File: config.mk
export PLATFORM = asap7
export DESIGN_NAME = ram_bist
export DESIGN_NICKNAME = d
export VERILOG_FILES = /design/src/rtl/ram_bist.sv
export SDC_FILE = /design/constraint.sdc
export NUM_CORES = 1
export LEC_CHECK = 0
export ABC_AREA = 1
export BUFFER_PORTS_ARGS = -buffer_cell BUFx4_ASAP7_75t_R
export CORE_ASPECT_RATIO = 0.7
export CORE_UTILIZATION = 39
export CORNER = BC
export CTS_BUF_LIST = BUFx2_ASAP7_75t_R
export DETAILED_ROUTE_END_ITERATION = 16
export GPL_ROUTABILITY_DRIVEN = 0
export PLACE_DENSITY_LB_ADDON = 0.2
export SLEW_MARGIN = 20
export SYNTH_ARGS = -nofsm -noshare
export SYNTH_HDL_FRONTEND = slang
export SYNTH_SLANG_ARGS = --single-unit
File: constraint.sdc
# times in ps, capacitances in fF
create_clock -name clk -period 319 [get_ports clk]
set_clock_uncertainty 15 [all_clocks]
set_input_delay 0 -clock clk [delete_from_list [all_inputs] [get_ports clk]]
set_output_delay 0 -clock clk [all_outputs]
set_load 10 [all_outputs]
File: src/rtl/ram_bist.sv
// March-style BIST initiator for a small single-clock RAM: writes a seed-derived
// pattern to every address, reads it back and compares, then repeats inverted.
module ram_bist #(
  parameter int unsigned            ADDR_WIDTH = 4,
  parameter int unsigned            DATA_WIDTH = 8,
  parameter logic [DATA_WIDTH-1:0]  SEED       = 8'hA5,
  parameter int unsigned            TIMEOUT    = 255
) (
  input  logic                  clk,
  input  logic                  rst_n,
  input  logic                  start,
  output logic                  busy,
  output logic                  done,
  output logic                  pass,
  output logic                  timeout,
  output logic [ADDR_WIDTH-1:0] fail_addr,
  output logic [ADDR_WIDTH+1:0] err_count,
  output logic                  write,
  output logic                  read,
  output logic [ADDR_WIDTH-1:0] WriteAddr,
  output logic [DATA_WIDTH-1:0] WriteData,
  output logic [ADDR_WIDTH-1:0] ReadAddr,
  input  logic [DATA_WIDTH-1:0] ReadData,
  input  logic                  WriteReady,
  input  logic                  ReadReady
);

  localparam int unsigned CntW = $clog2(TIMEOUT + 1);

  typedef enum logic [2:0] {
    StIdle, StWrReq, StWrAck, StRdReq, StRdAck, StDone
  } state_e;

  state_e                state_q, state_d;
  logic [ADDR_WIDTH-1:0] addr_q, addr_d;
  logic                  phase_q, phase_d;
  logic [CntW-1:0]       cnt_q, cnt_d;
  logic                  write_q, write_d;
  logic                  read_q, read_d;
  logic [DATA_WIDTH-1:0] wdata_q, wdata_d;
  logic                  pass_q, pass_d;
  logic                  timeout_q, timeout_d;
  logic [ADDR_WIDTH-1:0] fail_addr_q, fail_addr_d;
  logic [ADDR_WIDTH+1:0] err_q, err_d;

  logic [DATA_WIDTH-1:0] pat;
  logic                  last_addr;
  logic                  timed_out;

  // Expected data for the current address and pass.
  always_comb begin
    pat = SEED ^ DATA_WIDTH'(addr_q);
    if (phase_q) pat = ~pat;
  end

  assign last_addr = (addr_q == '1);
  assign timed_out = (cnt_q == CntW'(TIMEOUT - 1));

  // State register and all datapath registers; reset abandons any RAM transaction.
  always_ff @(posedge clk or negedge rst_n) begin
    if (!rst_n) begin
      state_q     <= StIdle;
      addr_q      <= '0;
      phase_q     <= 1'b0;
      cnt_q       <= '0;
      write_q     <= 1'b0;
      read_q      <= 1'b0;
      wdata_q     <= '0;
      pass_q      <= 1'b0;
      timeout_q   <= 1'b0;
      fail_addr_q <= '0;
      err_q       <= '0;
    end else begin
      state_q     <= state_d;
      addr_q      <= addr_d;
      phase_q     <= phase_d;
      cnt_q       <= cnt_d;
      write_q     <= write_d;
      read_q      <= read_d;
      wdata_q     <= wdata_d;
      pass_q      <= pass_d;
      timeout_q   <= timeout_d;
      fail_addr_q <= fail_addr_d;
      err_q       <= err_d;
    end
  end

  // Next-state, handshake sequencing, compare and timeout abort.
  always_comb begin
    state_d     = state_q;
    addr_d      = addr_q;
    phase_d     = phase_q;
    write_d     = write_q;
    read_d      = read_q;
    wdata_d     = wdata_q;
    pass_d      = pass_q;
    timeout_d   = timeout_q;
    fail_addr_d = fail_addr_q;
    err_d       = err_q;

    unique case (state_q)
      StIdle, StDone: begin
        if (start) begin
          state_d     = StWrReq;
          addr_d      = '0;
          phase_d     = 1'b0;
          pass_d      = 1'b0;
          timeout_d   = 1'b0;
          fail_addr_d = '0;
          err_d       = '0;
        end
      end
      StWrReq: begin
        if (WriteReady) begin
          write_d = 1'b1;
          wdata_d = pat;
          state_d = StWrAck;
        end else if (timed_out) begin
          state_d   = StDone;
          timeout_d = 1'b1;
          pass_d    = 1'b0;
        end
      end
      StWrAck: begin
        // RAM acknowledges by dropping WriteReady.
        if (!WriteReady) begin
          write_d = 1'b0;
          addr_d  = addr_q + ADDR_WIDTH'(1);
          state_d = last_addr ? StRdReq : StWrReq;
        end else if (timed_out) begin
          state_d   = StDone;
          timeout_d = 1'b1;
          pass_d    = 1'b0;
          write_d   = 1'b0;
        end
      end
      StRdReq: begin
        read_d  = 1'b1;
        state_d = StRdAck;
      end
      StRdAck: begin
        if (ReadReady) begin
          read_d = 1'b0;
          if (ReadData != pat) begin
            if (err_q != '1) err_d = err_q + (ADDR_WIDTH + 2)'(1);
            if (err_q == '0) fail_addr_d = addr_q;
          end
          addr_d = addr_q + ADDR_WIDTH'(1);
          if (!last_addr) begin
            state_d = StRdReq;
          end else if (!phase_q) begin
            phase_d = 1'b1;
            state_d = StWrReq;
          end else begin
            state_d = StDone;
            pass_d  = (err_d == '0);
          end
        end else if (timed_out) begin
          state_d   = StDone;
          timeout_d = 1'b1;
          pass_d    = 1'b0;
          read_d    = 1'b0;
        end
      end
      default: state_d = StIdle;
    endcase
  end

  // Per-state wait counter; restarts on every state change.
  always_comb begin
    if (state_d != state_q || state_q == StIdle || state_q == StDone) begin
      cnt_d = '0;
    end else begin
      cnt_d = cnt_q + CntW'(1);
    end
  end

  assign busy      = (state_q == StWrReq) || (state_q == StWrAck) ||
                     (state_q == StRdReq) || (state_q == StRdAck);
  assign done      = (state_q == StDone);
  assign pass      = pass_q;
  assign timeout   = timeout_q;
  assign fail_addr = fail_addr_q;
  assign err_count = err_q;
  assign write     = write_q;
  assign read      = read_q;
  assign WriteAddr = addr_q;
  assign ReadAddr  = addr_q;
  assign WriteData = wdata_q;

endmodule

Yosys cells after proc, flatten, opt, wreduce, memory -nomap -nowiden
Index checks and enable logic that the tools add are counted.
{ "word_totals": {"latchBits": 0, "elab_cells": 111, "output_inout_bits": 32, "n_memories": 0, "ram_bits": 0, "rom_bits": 0, "ff_bits": 38} }
{ "op_classes": {"div_mod_pow": 0, "shift": 0, "muxes": 48, "n_mul": 0, "addsub": 3, "bitwise": 2, "n_reduce_logical": 23, "n_lt_le_gt_ge": 0, "eq_ne": 24} }
{ "ops": {"columns": ["op", "n"], "rows": [
  ["6-bit two-way mux", 6],
  ["4-bit two-way mux", 6],
  ["3-bit two-way mux", 7],
  ["2-bit != test, second input constant", 10],
  ["1-bit two-way mux", 17],
  ["8-bit two-way mux", 2],
  ["3-bit one-hot mux with 5 select lines", 1],
  ["6-bit logical NOT", 2],
  ["3-bit != test, second input constant", 4],
  ["4-bit one-hot mux with 3 select lines", 1],
  ["6-bit one-hot mux with 2 select lines", 1],
  ["5-bit AND reduction", 2],
  ["8-bit by 1-bit adder with 8-bit output, second input constant", 1],
  ["8-bit == test, second input constant", 1],
  ["8-bit != test", 1],
  ["8-bit NOT", 1],
  ["1-bit one-hot mux with 4 select lines", 2],
  ["4-bit one-hot mux with 2 select lines", 1],
  ["4-bit AND reduction", 2],
  ["6-bit by 1-bit adder with 6-bit output, second input constant", 1],
  ["3-bit by 2-bit == test with 1-bit output, second input constant", 2],
  ["3-bit == test, second input constant", 2],
  ["6-bit != test, second input constant", 1],
  ["1-bit one-hot mux with 2 select lines", 3],
  ["15 further kinds", 23]
]} }

Longest topological paths before layout
Gate-level depths: netlist of run 1.
{ "logic_depth": {"word_depth": 12, "ltp_mapped": 12} }

Worst setup path after synthesis of run 1
Ideal clock, no wire load.
{ "synth_timing": {"kind": "flip-flop to flip-flop", "from": "register err_q[0], in the netlist err_count[0]", "to": "register err_q[2], in the netlist err_count[2]", "t_arrival_ps": 237.8, "stages_incl_launch_ff": 11, "setup_slack_ps": 51.0, "synth_period_minus_slack_ps": 268.0, "n_path_buf": 0, "path_cell_list": "DFFASRHQNx1 > INVx1 > AND3x2 > NAND2x1 > NOR2x1 > AOI21x1 > OAI21x1 > OR2x2 > XOR2x1 > INVx1 > OAI21x1"} }
{ "synth_via": {"elab_chain_cells": 7} }
{ "synth_lines": {"columns": ["element", "line", "text"], "rows": [
  ["start: declaration", "44", "logic [ADDR_WIDTH+1:0] err_q, err_d;"],
  ["start signal: assignment", "84", "err_q <= err_d;"],
  ["6-bit by 1-bit adder with 6-bit output or 6-bit != test (tied branches)", "145", "if (err_q != '1) err_d = err_q + (ADDR_WIDTH + 2)'(1);"],
  ["6-bit two-way mux *", "145", null],
  ["6-bit two-way mux *", "144", "if (ReadData != pat) begin"],
  ["6-bit two-way mux *", "142", "if (ReadReady) begin"],
  ["6-bit two-way mux *", "101", "unique case (state_q)"],
  ["6-bit two-way mux *", "142", null],
  ["6-bit one-hot mux with 2 select lines *", "101", null]
]} }
Mark *: on every way between the ends. The rest lies on a longest branch, timed or not. The select of a mux whose other input is x is not followed.
A chain may end at the register's enable or synchronous reset.

Worst setup path after layout of run 1
{ "layout_timing": {"from": "register state_q[0]", "to": "register cnt_q[4]"} }
{ "layout_via": {"elab_chain_cells": 7} }
{ "layout_lines": {"columns": ["element", "line", "text"], "rows": [
  ["start: declaration", "34", "state_e state_q, state_d;"],
  ["start signal: assignment", "62", "state_q <= StIdle;"],
  ["start signal: assignment", "74", "state_q <= state_d;"],
  ["3-bit == test or 3-bit logical NOT (tied branches)", "101", null],
  ["2-bit OR reduction", "101", null],
  ["3-bit one-hot mux with 5 select lines *", "101", null],
  ["net state_d[2]", "34", null],
  ["3-bit != test *", "171", "if (state_d != state_q || state_q == StIdle || state_q == StDone) begin"],
  ["1-bit logical OR * (2 in series)", "171", null],
  ["8-bit two-way mux *", "171", null],
  ["net cnt_d[4]", "37", "logic [CntW-1:0] cnt_q, cnt_d;"],
  ["end signal: assignment", "77", "cnt_q <= cnt_d;"],
  ["end: declaration", "37", null]
]} }
The timed path passes the listed nets; every way through them passes the cells marked *.

==> impl_metrics.tcl, run 1 <==
set metrics [dict create \
    switching_power_mw 0.532 \
    port_buffers 44 \
    yosysTopAreaCell "DFFASRHQNx1" \
    core_area_um2 94.9 \
    p_leak_nw 25.0 \
    fmax_ghz 3.69 \
    place_hpwl_um 578 \
    crit_start "state_q[0]" \
    syn_inst 278 \
    grt_overflow_total 0 \
    worst-setup-path-type "reg -> reg" \
    grt_usage 0.0661 \
    p_int_mw 0.436 \
    wl_um 714 \
    tightestPinTransition_ps 122 \
    final_common_cell "BUFx4" \
    yosys_warnings 1 \
    cp-start-kind "flip-flop" \
    area_growth_pct 20.7 \
    wl_per_cell_um 1.69 \
    cts.path.max_buffers 2 \
    cts_sinks 36 \
    rr_endpoint "cnt_q[4]" \
    cts_buffers 5 \
    min_from "start" \
    die_h_um 10.3 \
    crit_chain "INVx8, NOR2x2, NAND2x2, INVx4, NAND2x2, NOR2x2, NOR3x2, NAND2x2, AND2x4, OAI21x1, NOR3x1" \
    cts_tree "done" \
    required_ps 335 \
    grt_max_degree 37 \
    initial_core_util 0.400 \
    seqCellArea_um2 13.6 \
    clock-root-buffer "BUFx2" \
    ant_nets 0 \
    drc 0 \
    power_frac_clock 0.075 \
    max_slew_margin 0.617 \
    htreeDepth 2 \
    power_per_cell_area_nw_per_um2 21100 \
    ys_top_cells_by_area "DFFASRHQNx1, NAND2x1, XOR2x2" \
    yosysTopAreaCellShare 0.359 \
    whs_path_depth 5 \
    crit_top_cell "NAND2x2" \
    post-route-min-period_ps 271 \
    p_comb_frac 0.705 \
    rr_startpoint "state_q[0]" \
    endpoint_kind "flip-flop" \
    finalSetupViolCount 0 \
    ys_types 38 \
    stdcell_count 422 \
    firstDrtPassIters 2 \
    fin_crit_sh 0.848 \
    cpPeakStageDelay_ps 66 \
    ir_worst_vdd_mv 6.25 \
    fin_tns_setup_ps 0 \
    syn_area_per_cell_um2 0.137 \
    hold_viol_final 0 \
    swShare 0.550 \
    grt_pass1_vias 2423 \
    rsz0062_at_grt "false" \
    power.share.sequential 0.220 \
    timing.hold.worst_endpoint "ReadAddr[1]" \
    drt-initial-drc-count 66 \
    maxCapViolCount 0 \
    yosysSeqAreaShare 0.359 \
    design.die.area_um2 141 \
    clk_latency_ps 38 \
    synthesis.area_um2 38.0 \
    fill_cells 504 \
    crit_fanout 8 \
    postCtsSetupBuffers 0 \
    r2r_cells 11 \
    io_pins 45 \
    slew_viol_final 0 \
    hold_class "in -> reg" \
    die_x_um 13.8 \
    multi_input_area_um2 20.9 \
    synth-seq-cells 36 \
    clkTransAtPathRegs_ps 22 \
    placedCellCount 406 \
    vias 2562 \
    grt_pass1_wl_um 1180 \
    final_nets 377 \
    antennaDiodeCount 0 \
    critPathArrivalTime_ps 287 \
    ff2ff_setup_slack_ps 48 \
    core.rowCount 30 \
    mostFrequentLayoutCells "BUFx4, INVx1, DFFASRHQNx1, TIEHIx1, NAND2x1" \
    slowest_stage "DFFASRHQNx1" \
    status "finished clean" \
    vias_per_cell 6.07 \
    drive_gt1_frac 0.345 \
]
==> what timing repair did <==
item                       in CTS  in global routing
setup endpoints to repair       0                  0
hold buffers                   11                  0
hold endpoints to repair       52                  0
resized for setup               0                  0
==> per-layer routing <==
layer	GRT usage	wire length (um)	up-vias
M2	0.168	326	1395
M3	0.113	305	128
M5	0.0227	27	0
M4	0.0210	55	32
M1	-	-	1007
M6	0	0	0
M7	0	0	-
==> state kept, by name (all words and copies together) (netlist names) <==
register and count:
phase_q 1, err_count 6, state_q 3, timeout 1, pass 1, fail_addr 4, WriteData 6, ReadAddr 4
cnt_q 8, read 1, write 1
==> power groups by stage <==
stage	combinational [mW]	sequential [mW]	clock, mW
floorplan	0.603	0.202	0
global placement	0.678	0.217	0
detailed placement	0.677	0.218	0
CTS	0.687	0.214	0.0751
global route	0.712	0.217	0.0799
finish	0.683	0.213	0.0722
==> synthesized netlist by cell type <==
cell and count:
AND4x1 1, AND2x4 1, NAND3x1 5, DFFASRHQNx1 36, AOI211x1 1, INVx2 4, OR5x1 1, OAI21x1 10
NOR3x2 1, TIEHIx1 1, AO21x1 17, OR4x1 2, AND3x2 2, BUFx3 1, XNOR2x2 9, NOR2x1 24
AOI21x1 10, NOR2x2 5, AO22x1 3, AO21x2 1, INVx8 1, INVx1 39, AO32x1 3, AND2x2 7
AND5x1 1, OR2x2 5, NAND2x1 28, INVx4 2, OA21x2 8, BUFx6f 3, OA211x2 1, NAND2x2 4
NOR3x1 9, BUFx2 6, AND3x1 9, XOR2x1 2, BUFx4f 1, XOR2x2 14
==> metrics by stage <==
step / util / setup slack, ps / power [mW] / instance area [um^2] / hold WS [ps]
finish: 0.483 / 48.3 / 0.969 / 45.8 / 2.76
global route: 0.483 / 37.3 / 1.01 / 45.8 / 2.29
CTS: 0.483 / 48.1 / 0.976 / 45.8 / 1.71
detailed placement: 0.471 / 49.8 / 0.895 / 44.7 / -0.767
global placement: 0.471 / 51.7 / 0.895 / 44.7 / -0.618
floorplan: - / 51.0 / 0.805 / 39.5 / -31.9
==> logic make-up (layout without fill, tap and decap cells) <==
logic type | count (synthesis) | in the layout | synth area share
and+or+nand+nor | 105 | 105 | 0.293
other | 1 | 36 | 0.00115
buffers and inverters | 57 | 106 | 0.0879
DFF | 36 | 36 | 0.359
AOI/OAI and AO/OA | 54 | 54 | 0.152
xor gates and xnor gates | 25 | 25 | 0.106
==> critical path, delay by kind of cell, from the launching register on <==
kind                   cells  cell delay (ps)
flip-flops                 1               66
AND/OR/NAND/NOR            8              116
AO/OA/AOI/OAI              1               38
buffers and inverters      2               24
==> how the worst max path moves through the flow <==
stage	end	slack (ps)	cells past startpoint
finish	cnt_q[4]	48	11
global route	cnt_q[3]	37	11
CTS	cnt_q[4]	48	11
detailed placement	cnt_q[4]	50	11
global placement	err_count[2]	52	9
floorplan	err_count[2]	51	10
==> cell type report <==
cell class	count	share of cell area
multi-input combinational	184	0.457
sequential	36	0.298
timing repair buffer	55	0.115
tie	36	0.0344
clock buffer	5	0.00795
inverter	46	0.0493
tap	60	0.0382
No activity file was read; power rests on OpenSTA's default activity.
==> run 2, diff against run 1 <==
==> constraint.sdc (replaced) <==
# times in ps, capacitances in fF
create_clock -name clk -period 215 [get_ports clk]
set_clock_uncertainty 15 [all_clocks]
set_input_delay 0 -clock clk [delete_from_list [all_inputs] [get_ports clk]]
set_output_delay 0 -clock clk [all_outputs]
set_load 10 [all_outputs]
==> run 2 against run 1 <==
The flow now finishes with violations (negative setup slack). Wire length rose by 8.1%. Clock power rose by 68%. First-iteration DRC count fell by 24%. Global-route usage rose by 0.55 points. Largest power group unchanged.
==> impl_metrics.tcl, run 2 (synthesis results as in run 1) <==
set metrics [dict create \
    power_mw 1.76 \
    slowest_stage "DFFASRHQNx1" \
    hold_class "in -> async" \
    vias_per_cell 5.75 \
    power_per_cell_area_nw_per_um2 32800 \
    initial_core_util 0.400 \
    final_nets 449 \
    place_hpwl_um 616 \
    cp_top_family "XOR/XNOR gates" \
    setup_slack_ps -20.9 \
    core_area_um2 94.9 \
    firstDrtPassIters 3 \
    die_x_um 13.8 \
    cp-start-kind "flip-flop" \
    crit_chain "BUFx6f, XOR2x2, XNOR2x2, NOR2x1, NAND2x1, OAI21x1, OR2x2, XOR2x1, INVx1, OAI21x1" \
    final_core_util 0.566 \
    grt_pass1_wl_um 1280 \
    io_pins 45 \
    port_buffers 44 \
    clk_latency_ps 40 \
    post-route-min-period_ps 236 \
    ff2ff_setup_slack_ps -21 \
    r2r_cells 10 \
    grt_overflow_total 0 \
    ir_worst_vdd_mv 7.62 \
    tightestPinTransition_ps 131 \
    path_buf_inv 2 \
    rr_endpoint "err_count[2]" \
    mostFrequentLayoutCells "BUFx3, BUFx4, DFFASRHQNx1, TIEHIx1, INVx1" \
    wl_per_cell_um 1.56 \
    antennaDiodeCount 0 \
    endpoint_kind "flip-flop" \
    crit_top_cell "OAI21x1" \
    area_growth_pct 41.4 \
    clock-root-buffer "BUFx2" \
    core.rowCount 30 \
    p_leak_nw 34.6 \
    rsz0062_at_grt "true" \
    fin_crit_sh 1.10 \
    fmax_ghz 4.24 \
    clkTransAtPathRegs_ps 24 \
    wl_um 772 \
    cts_sinks 36 \
    rr_startpoint "phase_q" \
    htreeDepth 2 \
    hold_viol_final 0 \
    m4_usage 0.0235 \
    largest_register_ffs 8 \
    max_slew_margin 0.589 \
    drive_gt1_frac 0.495 \
    final_common_cell "BUFx3" \
    die_h_um 10.3 \
    design.die.area_um2 141 \
    worst-setup-path-type "reg -> reg" \
    drt-initial-drc-count 50 \
    violations "negative setup slack" \
    maxCapViolCount 0 \
    vias 2851 \
    top_usage_layer "M2" \
    grt_pass1_vias 2732 \
    grt_max_degree 37 \
    top_register "cnt_q" \
    cts_tree "done" \
    cts_buffers 5 \
    multi_input_area_um2 21.8 \
    m2_usage 0.178 \
    grtUsagem3 0.127 \
    drc 0 \
    crit_fanout 9 \
    seqCellArea_um2 13.6 \
    critPathArrivalTime_ps 247 \
    finalSetupViolCount 20 \
    required_ps 226 \
    ant_nets 0 \
    cts.path.max_buffers 2 \
    cpPeakStageDelay_ps 45 \
    status "finished, violations left" \
    grt_usage 0.0717 \
    fill_cells 552 \
    slew_viol_final 0 \
]
==> run 2: cell count changes in the layout (fill, tap and decap cells not counted), moves of 3 or more <==
cell	change
INVx3	+4
NAND2x1	-5
BUFx3	+67
AND3x4	+3
INVx2	+3
NOR2x1	-3
INVx1	-5
NAND2x2	+5
BUFx6f	+8
NOR2x2	+3
==> run 2: power breakdown <==
group          total [mW]  switching, mW  internal, mW
combinational        1.36          0.760         0.600
clock               0.121         0.0862        0.0347
sequential          0.280         0.0319         0.248
==> run 2: cell type report <==
type | count | area share
Clock buffer | 5 | 0.00679
Clock inverter | 2 | 0.00217
Inverter | 46 | 0.0445
Multi-Input combinational cell | 184 | 0.405
Sequential cell | 36 | 0.254
Tap cell | 60 | 0.0326
Tie cell | 36 | 0.0293
Timing Repair Buffer | 127 | 0.225
==> run 2: per-stage QoR <==
step / worst slack, ps / std cells / area [um^2] / hold WS [ps] / TNS (ps)
CTS: -21.5 / 494 / 53.4 / 0.543 / -270
detailed placement: -19.0 / 472 / 51.3 / -1.33 / -205
global route: -29.1 / 496 / 53.7 / 1.26 / -456
floorplan: -25.2 / 313 / 40.0 / -31.9 / -346
global placement: -15.6 / 472 / 51.3 / -0.676 / -186
finish: -20.9 / 496 / 53.7 / 1.78 / -298
==> run 2: routing by layer <==
| layer | part of all wire | wire length (um) |
|---|---|---|
| M5 | 0.041 | 32 |
| M2 | 0.47 | 360 |
| M7 | 0 | 0 |
| M6 | 0 | 0 |
| M3 | 0.43 | 329 |
| M4 | 0.065 | 50 |
==> run 2: how the worst max path moves through the flow <==
stage                             from      endpoint  slack, ps  cells after the start
final                          phase_q  err_count[2]        -21                     10
after CTS                      phase_q  err_count[2]        -21                     10
after global routing           phase_q  err_count[2]        -29                     10
after floorplan           err_count[0]          pass        -25                      9
after global placement         phase_q          pass        -16                     11
after detailed placement       phase_q          pass        -19                     11
==> run 2: repair_timing <==
item,in CTS,in global routing
hold buffers,9,0
pin swaps,14,10
gates resized for setup,10,4
endpoints found under the hold margin,49,0
setup endpoints to repair,21,26
setup buffers,6,3
==> run 2: worst reg2reg max path, stage by stage (launching register included) <==
cell         delay [ps]
DFFASRHQNx1          45
BUFx6f               19
XOR2x2               28
XNOR2x2              26
NOR2x1               11
NAND2x1               9
OAI21x1              16
OR2x2                20
XOR2x1               17
INVx1                 9
OAI21x1               9
==> run 3, diff against run 2 <==
--- a/config.mk
+++ b/config.mk
@@ -8,6 +8,7 @@
 export ABC_AREA = 1
 export BUFFER_PORTS_ARGS = -buffer_cell BUFx4_ASAP7_75t_R
 export CORE_ASPECT_RATIO = 0.7
+export CORE_MARGIN = 1.5
 export CORE_UTILIZATION = 39
 export CORNER = BC
 export CTS_BUF_LIST = BUFx2_ASAP7_75t_R
==> constraint.sdc (replaced) <==
# times in ps, capacitances in fF
create_clock -name clk -period 215 [get_ports clk]
set_clock_uncertainty 15 [all_clocks]
set_input_delay 53.75 -clock clk [delete_from_list [all_inputs] [get_ports clk]]
set_output_delay 53.75 -clock clk [all_outputs]
set_load 10 [all_outputs]
==> run 3 against run 2 <==
The run still ends with negative setup slack unresolved. Sequential share of layout area decreased by 0.94 points. Clock power about the same. Register-to-register slack got worse by 7 ps. Wire length increased by 7.5%. Critical endpoint is now busy.
==> impl_metrics.tcl, run 3 (synthesis results as in run 1) <==
set metrics [dict create \
    status "finished, violations left" \
    violations "negative setup slack" \
    max_slew_margin 0.741 \
    firstDrtPassIters 3 \
    cts_hold_buf 0 \
    initial_core_util 0.398 \
    cts_buffers 5 \
    wl_um 830 \
    cp-start-kind "flip-flop" \
    htreeDepth 2 \
    largest_register_ffs 8 \
    vias 2959 \
    fin_tns_setup_ps -485 \
    ff2ff_setup_slack_ps -28 \
    core.rowCount 30 \
    die_h_um 11.3 \
    power_mw 1.87 \
    endpoint_kind "output port" \
    grt_usage 0.0623 \
    clock-root-buffer "BUFx2" \
    rr_endpoint "cnt_q[6]" \
    cts_tree "done" \
    grt_max_degree 37 \
    die_x_um 14.8 \
    p_int_mw 0.960 \
    grt_pass1_wl_um 1310 \
    setup_slack_ps -38.1 \
    power_frac_clock 0.065 \
    fmax_ghz 3.95 \
    power.share.sequential 0.150 \
    tightestPinTransition_ps 83.0 \
    cts.path.max_buffers 2 \
    antennaDiodeCount 0 \
    p_comb_frac 0.785 \
    whs_ps 6.90 \
    swShare 0.486 \
    post-route-min-period_ps 253 \
    r2r_cells 12 \
    m4_usage 0.0186 \
    maxCapViolCount 0 \
    drt-initial-drc-count 54 \
    grt_pass1_vias 2748 \
    worst-setup-path-type "reg -> out" \
    clk_latency_ps 39 \
    hold_viol_final 0 \
    p_leak_nw 38.0 \
    top_usage_layer "M2" \
    cts_sinks 36 \
    design.die.area_um2 166 \
    ir_worst_vdd_mv 8.65 \
    m2_usage 0.160 \
    final_nets 457 \
    slew_viol_final 0 \
    fin_crit_sh 1.18 \
    wl_per_cell_um 1.65 \
    crit_fanout 3 \
    rr_startpoint "state_q[0]" \
    drc 0 \
    critPathArrivalTime_ps 184 \
    grtUsagem3 0.111 \
    hold_class "in -> async" \
    grt_overflow_total 0 \
    rsz0062_at_grt "true" \
    top_register "cnt_q" \
    place_hpwl_um 653 \
    ant_nets 0 \
    switching_power_mw 0.908 \
    vias_per_cell 5.87 \
    final_common_cell "BUFx3" \
    required_ps 146 \
    drive_gt1_frac 0.511 \
    core_area_um2 95.4 \
    clkTransAtPathRegs_ps 27 \
    area_growth_pct 46.9 \
    finalSetupViolCount 27 \
    power_per_cell_area_nw_per_um2 33500 \
    io_pins 45 \
    mostFrequentLayoutCells "BUFx3, DFFASRHQNx1, TIEHIx1, BUFx4, INVx1" \
    port_buffers 44 \
]
## run 3: changes by cell type in the layout (fill, tap and decap cells not counted), sizes merged
cell,previous run,this run
BUF,132,140
## run 3: cell type report
cell class | count | area [um^2]
fillers | 498 | 39.6
flip-flops and latches | 36 | 13.6
inverters | 46 | 2.48
repair buffers | 135 | 14.1
clock buffers | 5 | 0.365
tie cells | 36 | 1.57
well taps | 60 | 1.75
multi-input cells | 184 | 21.7
clock inverters | 2 | 0.117
## run 3: per-layer routing
metal  vias up  wire length (um)
M7           -                 0
M6           0                 0
M5           0                20
M4          33                68
M3         130               378
M2        1629               362
M1        1167                 -
## run 3: power by group through the flow
stage          logic [mW]  clock network [mW]  registers [mW]
2_1_floorplan       0.909                   0           0.302
6_report             1.47               0.122           0.280
5_1_grt              1.52               0.132           0.282
3_3_place_gp         1.30                   0           0.288
3_5_place_dp         1.30                   0           0.289
4_1_cts              1.38               0.125           0.280
## run 3: worst max-delay path by stage
| stage | slack, ps | to | from |
|---|---|---|---|
| floorplan | -25 | pass | err_count[0] |
| global placement | -19 | err_count[2] | ReadData[4] |
| detailed placement | -20 | err_count[2] | ReadData[6] |
| CTS | -39 | busy | state_q[0] |
| global route | -44 | busy | state_q[0] |
| finish | -38 | busy | state_q[0] |
## run 3: per-stage QoR
step	cell area [um^2]	worst slack, ps	utilization	std cells
4_1_cts	53.7	-39.3	0.563	494
2_1_floorplan	40.1	-25.2	-	313
5_1_grt	55.8	-43.6	0.585	504
3_3_place_gp	51.8	-18.7	0.544	476
6_report	55.8	-38.1	0.585	504
3_5_place_dp	51.8	-20.3	0.544	476
## run 3: critical path, stage by stage (launching register included)
cell         delay (ps)
DFFASRHQNx1          46
BUFx6f               18
NAND2x1              13
NOR2x1               13
INVx2                11
NAND2x2               7
AO21x2               19
BUFx6f               16
## run 3: what timing repair did
item / 4_1_cts / 5_1_grt
pin swaps: 17 / 5
gates cloned: 1 / 0
setup buffers: 10 / 11
setup endpoints to repair: 26 / 39
gates resized for setup: 21 / 18
